## src/rtl/mem_pkg.sv

```systemverilog
// Shared types and default sizing for the data-memory responder.
package mem_pkg;
  typedef enum logic [1:0] {IDLE = 2'd0, BUSY = 2'd1, RESP = 2'd2} state_e;
  localparam int DEFAULT_DEPTH   = 64;
  localparam int DEFAULT_LATENCY = 2;
endpackage

```

## src/rtl/dmem_array.sv

```systemverilog
// DEPTH x 32 word storage: one synchronous write port, one asynchronous read port, no reset.
module dmem_array #(
  parameter int DEPTH = 64,
  parameter int AW    = $clog2(DEPTH)
) (
  input  logic          clk,
  input  logic          we,
  input  logic [AW-1:0] waddr,
  input  logic [31:0]   wdata,
  input  logic [AW-1:0] raddr,
  output logic [31:0]   rdata
);
  logic [31:0] mem [DEPTH];

  always_ff @(posedge clk) begin
    if (we) mem[waddr] <= wdata;
  end

  assign rdata = mem[raddr];
endmodule

```

## src/rtl/dmem_responder.sv

```systemverilog
// Fixed-latency data-memory responder: accepts one request, answers with a one-cycle strobe
// LATENCY edges later, and flags misaligned or out-of-range addresses.
module dmem_responder
  import mem_pkg::*;
#(
  parameter int DEPTH   = DEFAULT_DEPTH,
  parameter int LATENCY = DEFAULT_LATENCY
) (
  input  logic        clk,
  input  logic        reset,
  input  logic        req_valid,
  output logic        req_ready,
  input  logic        req_write,
  input  logic [31:0] req_addr,
  input  logic [31:0] req_wdata,
  output logic        rsp_valid,
  output logic [31:0] rsp_rdata,
  output logic        rsp_err
);
  localparam int       AW       = $clog2(DEPTH);
  localparam bit [2:0] LAT_LAST = 3'(LATENCY - 1);

  generate
    if (LATENCY < 1 || LATENCY > 7) begin : g_bad_latency
      $error("dmem_responder: LATENCY must be 1..7");
    end
    if (DEPTH < 4 || DEPTH > 1024 || (DEPTH & (DEPTH - 1)) != 0) begin : g_bad_depth
      $error("dmem_responder: DEPTH must be a power of two in 4..1024");
    end
  endgenerate

  state_e      state_q, state_d;
  logic [2:0]  cnt_q, cnt_d;
  logic        wr_q, wr_d;
  logic [31:0] addr_q, addr_d;
  logic [31:0] wdata_q, wdata_d;
  logic        req_ready_q, req_ready_d;
  logic        rsp_valid_q, rsp_valid_d;
  logic        rsp_err_q, rsp_err_d;
  logic [31:0] rsp_rdata_q, rsp_rdata_d;

  logic          accept, enter_resp;
  logic          cur_wr, cur_err;
  logic [31:0]   cur_addr, cur_wdata, rd_data;
  logic [AW-1:0] cur_idx;
  logic          we;

  assign accept = req_valid && (state_q == IDLE);

  // With LATENCY=1 RESP is entered on the accepting edge, so the latches are not yet loaded.
  assign cur_addr  = accept ? req_addr  : addr_q;
  assign cur_wdata = accept ? req_wdata : wdata_q;
  assign cur_wr    = accept ? req_write : wr_q;
  assign cur_idx   = cur_addr[AW+1:2];
  assign cur_err   = (cur_addr[1:0] != 2'b00) || (cur_addr[31:AW+2] != '0);

  always_comb begin
    state_d = state_q;
    cnt_d   = cnt_q;
    wr_d    = wr_q;
    addr_d  = addr_q;
    wdata_d = wdata_q;
    case (state_q)
      IDLE: begin
        if (req_valid) begin
          wr_d    = req_write;
          addr_d  = req_addr;
          wdata_d = req_wdata;
          if (LATENCY == 1) begin
            state_d = RESP;
          end else begin
            state_d = BUSY;
            cnt_d   = 3'd1;
          end
        end
      end
      BUSY: begin
        if (cnt_q == LAT_LAST) begin
          state_d = RESP;
          cnt_d   = 3'd0;
        end else begin
          cnt_d = cnt_q + 3'd1;
        end
      end
      RESP:    state_d = IDLE;
      default: state_d = IDLE;
    endcase
  end

  assign enter_resp = (state_d == RESP) && (state_q != RESP);
  assign we         = enter_resp && cur_wr && !cur_err;

  always_comb begin
    req_ready_d = (state_d == IDLE);
    rsp_valid_d = enter_resp;
    rsp_err_d   = enter_resp && cur_err;
    rsp_rdata_d = (enter_resp && !cur_wr && !cur_err) ? rd_data : 32'd0;
  end

  always_ff @(posedge clk or posedge reset) begin
    if (reset) begin
      state_q     <= IDLE;
      cnt_q       <= 3'd0;
      wr_q        <= 1'b0;
      addr_q      <= 32'd0;
      wdata_q     <= 32'd0;
      req_ready_q <= 1'b1;
      rsp_valid_q <= 1'b0;
      rsp_err_q   <= 1'b0;
      rsp_rdata_q <= 32'd0;
    end else begin
      state_q     <= state_d;
      cnt_q       <= cnt_d;
      wr_q        <= wr_d;
      addr_q      <= addr_d;
      wdata_q     <= wdata_d;
      req_ready_q <= req_ready_d;
      rsp_valid_q <= rsp_valid_d;
      rsp_err_q   <= rsp_err_d;
      rsp_rdata_q <= rsp_rdata_d;
    end
  end

  dmem_array #(.DEPTH(DEPTH)) u_array (
    .clk   (clk),
    .we    (we),
    .waddr (cur_idx),
    .wdata (cur_wdata),
    .raddr (cur_idx),
    .rdata (rd_data)
  );

  assign req_ready = req_ready_q;
  assign rsp_valid = rsp_valid_q;
  assign rsp_err   = rsp_err_q;
  assign rsp_rdata = rsp_rdata_q;
endmodule

```

## config.mk

```make
export PLATFORM = asap7
export DESIGN_NAME = dmem_responder
export DESIGN_NICKNAME = d
export VERILOG_FILES = /design/src/rtl/mem_pkg.sv /design/src/rtl/dmem_array.sv /design/src/rtl/dmem_responder.sv
export SDC_FILE = /design/constraint.sdc
export NUM_CORES = 2
export LEC_CHECK = 0
export BUFFER_PORTS_ARGS = -buffer_cell BUFx4_ASAP7_75t_R
export CORE_ASPECT_RATIO = 1.4
export CORE_MARGIN = 1
export CORE_UTILIZATION = 40
export CORNER = TC
export CTS_BUF_LIST = BUFx8_ASAP7_75t_R
export CTS_CLUSTER_SIZE = 8
export DETAILED_ROUTE_END_ITERATION = 12
export GPL_ROUTABILITY_DRIVEN = 0
export SYNTH_ARGS = -nofsm -noshare
export SYNTH_HDL_FRONTEND = slang
export SYNTH_SLANG_ARGS = --single-unit
```

## constraint.sdc

```tcl
# times in ps, capacitances in fF
create_clock -name clk -period 510 [get_ports clk]
set_input_delay 102 -clock clk [delete_from_list [all_inputs] [get_ports clk]]
set_output_delay 102 -clock clk [all_outputs]
set_load 2 [all_outputs]
```

Yosys cells after proc, flatten, opt, wreduce, memory -nomap -nowiden
Memories as Yosys holds them, arrays and structs flattened. Cells that the tools add are included.

RAM bits: 2048. Bits in latches: 0. Output and inout port bits: 35. Memories kept: 1. Flip-flop bits (word level): 105. Memory bits (read-only): 0.

Bitwise logic cells: 0. $mul: 0. Shifts and indexed selects: 0. Equality and inequality tests: 5. Mux-type cells: 12. Div/mod/pow operators: 0. Add/sub/neg operators: 1. Magnitude comparators: 0. Reductions and logical operators: 17.

Memories: u_array.mem (words 64, bits a word 32, read ports 1, clocked after Yosys merged registers in 0, wr ports 1, RTL line dmem_array.sv:13) `logic [31:0] mem [DEPTH];`.

Operator list (number): $mux 32 (3); $reduce_bool 24->1 (1); $logic_and 1x1->1 (7); $mux 3 (2); $pmux 3 s2 (1); $logic_not 2->1 (2); $mux 2 (2); $ne 2x2->1 const B (2); $pmux 2 s2 (1); $reduce_and 2->1 (2); $reduce_bool 2->1 (2); $add 3x1->3 const B (1); $eq 3x1->1 const B (1); $mux 1 (3); $eq 2x1->1 const B (1); $eq 2x2->1 const B (1); $logic_not 1->1 (2); $logic_or 1x1->1 (1).

Logic depth before layout (Yosys ltp)
Depth after elaboration: 9. Depth in mapped cells: 12. Depth with buffers taken out: 8.

Hierarchy
Synthesis repeated with hierarchy kept, for this count alone.

Cells, all modules: 11084. Area total of the unflattened synthesis: 1423.387 µm².

By module, submodules not included: dmem_array (area each 1357.325 µm², cells an instance 10683, times used 1, sequential area each 597.197 µm²); dmem_responder (area each 66.062 µm², cells an instance 401, times used 1, sequential area each 39.424 µm²).

Worst setup path after synthesis
OpenSTA, ideal clock, no wires.

Kind: input port to flip-flop. Start: input port req_addr[17]. End: memory u_array.mem[36][19]. Slack: 69.2 ps. Cell stages on the path: 10. Setup time: 18.0 ps. Arrival: 422.8 ps. Path through: OR4x1 -> OR5x1 -> OR4x1 -> AO211x2 -> BUFx6f -> OR4x2 -> BUFx12f -> BUFx12f -> NAND2x1 -> OA21x2.

Longest elaborated chain between the ends: 7.

RTL lines: from (decl) (RTL line dmem_responder.sv:14) `input logic [31:0] req_addr,`; $mux 32 (RTL line dmem_responder.sv:51) `assign cur_addr = accept ? req_addr : addr_q;`; $reduce_bool 24->1 (RTL line dmem_responder.sv:55) `assign cur_err = (cur_addr[1:0] != 2'b00) || (cur_addr[31:AW+2] != '0);`; $logic_or 1x1->1 (RTL line dmem_responder.sv:55); $logic_not 1->1 (RTL line dmem_responder.sv:91) `assign we = enter_resp && cur_wr && !cur_err;`; $logic_and 1x1->1 (RTL line dmem_responder.sv:91); $mux 1 (RTL line dmem_array.sv:16) `if (we) mem[waddr] <= wdata;`; $mux 1 (implied by the code) (RTL line dmem_array.sv:16); to (decl) (RTL line dmem_array.sv:13).

Every way passes these cells.

Worst setup path after layout
Start: register state_q[0]. End: register rsp_rdata_q[9], in the netlist rsp_rdata[9].

Longest elaborated chain between the ends: 8. Elaborated cells on any way between the ends: 20. Those cells by class: eq/ne (3); mux (6); reduce/logical (10); memory (1).

RTL lines: from (decl) (RTL line dmem_responder.sv:32) `state_e state_q, state_d;`; from (signal assigned) (RTL line dmem_responder.sv:112) `state_q <= state_d;`; parallel branches: the longest is 7 deep, another holds $mem_v2 64x32; $mux 32 (*) (RTL line dmem_responder.sv:97) `rsp_rdata_d = (enter_resp && !cur_wr && !cur_err) ? rd_data : 32'd0;`; via rsp_rdata_d[9] (RTL line dmem_responder.sv:40) `logic [31:0] rsp_rdata_q, rsp_rdata_d;`; to (signal assigned) (RTL line dmem_responder.sv:120) `rsp_rdata_q <= rsp_rdata_d;`; to (decl) (RTL line dmem_responder.sv:40).

Mark *: on every way through the listed nets, which the timed path passes. A chain may end at the register's enable or synchronous reset.

==> flow_summary_export.csv <==
group,metric,value,unit
grt,gr-usage-m4,1.64,%
final_layout,area_growth,5.12,%
grt,grt_max_degree,92,
sta,min_period,507,ps
die,die_area,4900,sq um
worst_setup_path,cp_top_family,"compound AO/OA/AOI/OAI gates",
worst_setup_path,critical_path.max_fanout,71,
worst_setup_path,path_cells,"BUFx6f > NAND3x1 > BUFx3 > BUFx6f > BUFx10 > OA211x2 > AO21x1 > AO22x1 > OA31x2 > OR4x1 > OA31x2",
drt,drt-pass1-iter-count,6,
synth,synth_area_leader_cell,"DFFHQNx1",
worst_setup_path,arrival,635,ps
sta,setup-violations-final,0,
synth,yosysWarningCount,1,
clock_tree,insertion_delay,140,ps
synth,synth_top_cell_area_share,32.3,%
drt,wl_m4,3730,um
power_and_ir_drop,p_int,10.9,mW
sta,whs,31.0,ps
final_layout,fin_cells,16310,
worst_setup_path,cp_data_required_time,638,ps
grt,grt_pass1_wl,70800,um
drt,drc_errors,0,
worst_setup_path,worst-path-buf-inv,4,
clock_tree,clkTransAtPathRegs,15,ps
die,initial_core_util,40.1,%
synth,ys_seq_elements,2152,
die,rows,297,
clock_tree,htreeDepth,5,
placed_design,hpwl,34300,um
drt,vias,135078,
synth,syn_avg_cell_area,0.122,sq um
drt,ant_nets,0,
synth,synthArstFlopShare,4.83,%
clock_tree,cts_buffers,309,
drt,first_iter_violations,2635,
final_layout,antenna_cells,0,
clock_tree,cts_tree,"done",
power_and_ir_drop,sw_frac_of_total,38.6,%
final_layout,fin_nets,15404,
grt,grtUsageTotal,11.6,%
synth,synth_area_leaders,"DFFHQNx1 (32%), NAND2x1 (16%), OA21x2 (13%)",
worst_setup_path,crit_path_top_delay_cell,"OA211x2",
drt,wl_m3,26400,um
power_and_ir_drop,power.leakage,1990,nW
grt,grt-ovfl-total,0,
final_layout,drive_above_1_share,35.7,%
drt,drt-wirelength-per-cell,3.05,um
sta,max_freq,1970,MHz
sta,timing.slew.headroom,37.5,%
grt,use_m2,25.8,%
sta,tightest_slew,200,ps
synth,synth_most_common_cell,"NAND2x1",
synth,synth_ff_type,"DFFHQNx1",
drt,via_per_inst,8.28,
clock_tree,clockBufferDepth,4,
grt,m3_usage,26.5,%
die,chipWidth,59.4,um
grt,grt_most_used_layer,"M3",
placed_design,dpl.cell_count,15824,
hold_path,hold_class,"in2reg",
drt,m2_length,18300,um
worst_setup_path,path_class,"reg2reg",
worst_setup_path,crit_path_start_kind,"register",
sta,clock_skew,12.7,ps
drt,wl,49700,um
worst_setup_path,cpPeakStageDelay,70,ps
die,dieHeight,82.4,um
die,coreArea,4600,sq um
power_and_ir_drop,irDropWorstVdd,4.35,mV
status,status,"complete, no violations",
sta,hold_violations,0,
power_and_ir_drop,switchingPower,6.87,mW
synth,synth_common_cells,"NAND2x1 (3393), OA21x2 (2366), DFFHQNx1 (2048)",
power_and_ir_drop,p_per_area,9160,nW/um^2
power_and_ir_drop,power_frac_seq,28.9,%
final_layout,final_util,42.2,%
synth,seq_area_frac_synth,34.5,%
worst_setup_path,worstSetupEndpointType,"register",
synth,syn_inst,15124,
synth,synth_area,1850,sq um
clock_tree,cts-root-buf,"BUFx8",
clock_tree,cts.sinks,2152,
job,max_cap_violations,0,
grt,grt_pass1_vias,115561,
synth,synth_cell_type_count,37,
placed_design,numPortBuffers,102,
sta,maxSlewViolCount,0,
power_and_ir_drop,clockPowerShare,22.7,%
die,pin_count,103,
sta,period_share,99.4,%
power_and_ir_drop,pwr-share-comb,48.4,%
==> layer usage <==
layer	part of all wire (%)	vias to the layer above
M4	7.5	596
M6	0.010	0
M3	53	6423
M1	-	50995
M7	0	-
M2	37	77060
M5	2.4	4
==> layout make-up <==
type	count	area (sq um)
multi-input cells	10117	1000
repair buffers	1324	154
tie cells	104	4.55
clock inverters	67	3.41
well taps	893	26.0
fillers	22648	2660
flip-flops and latches	2152	637
clock buffers	325	56.9
inverters	1328	58.2
==> through the flow <==
step	TNS [ps]	power, mW	setup WS, ps	cell area, sq um
final	0	17.8	3.29	1940
after global routing	-0.897	18.3	-0.897	1940
after CTS	0	17.8	1.39	1940
after detailed placement	-10288	13.8	-34.4	1870
after global placement	-10703	13.8	-38.0	1870
after floorplan	0	11.7	11.5	1850
==> registers in the layout (all words and copies together) (netlist names) <==
register,count
wdata_q,32
rsp_valid,1
state_q,1
rsp_err,1
addr_q,32
u_array.mem,2048
wr_q,1
cnt_q,3
req_ready,1
rsp_rdata,32
==> repair_timing <==
action	in CTS	in global routing
gates resized for setup	0	2
hold buffers	90	0
endpoints found under the hold margin	54	0
setup buffers	0	4
setup endpoints to repair	0	17
==> cells in the final DEF, fill, tap and decap left out, types with 2 or more instances in the layout <==
cell type       n
NAND2x1      3393
OA21x2       2366
DFFHQNx1     2048
AO21x1       1541
INVx1        1377
OA211x2      1281
NOR2x1        772
BUFx6f        599
BUFx3         506
BUFx8         325
AO22x1        321
OA31x2        160
AO221x1       128
DFFASRHQNx1   104
TIEHIx1       104
BUFx4         101
BUFx2          90
OR4x1          82
BUFx10         25
OR4x2          21
OR3x1          11
AND3x1          9
INVx3           9
AND4x1          8
AND2x2          6
INVx4           6
INVx2           3
OR2x2           2
OAI21x1         2
AND4x2          2
NAND3x1         2
OR2x4           2
BUFx12f         2
==> final timing paths <==
check / start / end / slack [ps] / cells past startpoint
min: req_addr[7] / addr_q[7]$_DFFE_PP0P_ / 31 / 4
max reg2reg: state_q[0]$_DFF_PP0_ / rsp_rdata[9]$_DFF_PP0_ / 3 / 11
min reg2reg: u_array.mem[5][6]$_DFFE_PP_ / u_array.mem[5][6]$_DFFE_PP_ / 65 / 2
max in group asynchronous: reset / wdata_q[5]$_DFFE_PP0P_ / 358 / 6
max: state_q[0]$_DFF_PP0_ / rsp_rdata[9]$_DFF_PP0_ / 3 / 11
min in group asynchronous: reset / addr_q[2]$_DFFE_PP0P_ / 39 / 5
==> power groups by stage <==
stage	logic [mW]	registers, mW	clock network (mW)
2_1_floorplan	6.39	5.27	0
3_3_place_gp	8.54	5.28	0
3_5_place_dp	8.54	5.28	0
4_1_cts	8.60	5.14	4.07
5_1_grt	8.89	5.13	4.25
6_report	8.62	5.14	4.04
==> worst reg2reg max path, stage by stage, from the launching register on <==
cell and delay (ps):
DFFASRHQNx1 58, BUFx6f 23, NAND3x1 28, BUFx3 37, BUFx6f 31, BUFx10 46
OA211x2 107, AO21x1 24, AO22x1 30, OA31x2 27, OR4x1 52, OA31x2 32
==> cell families after synthesis <==
group           synth area share [%]
compound gates                  33.7
simple gates                    20.6
buf+inv                         11.3
flops                           34.5
other cells                  0.00237
Note: power is estimated with default switching activity, not from simulation.
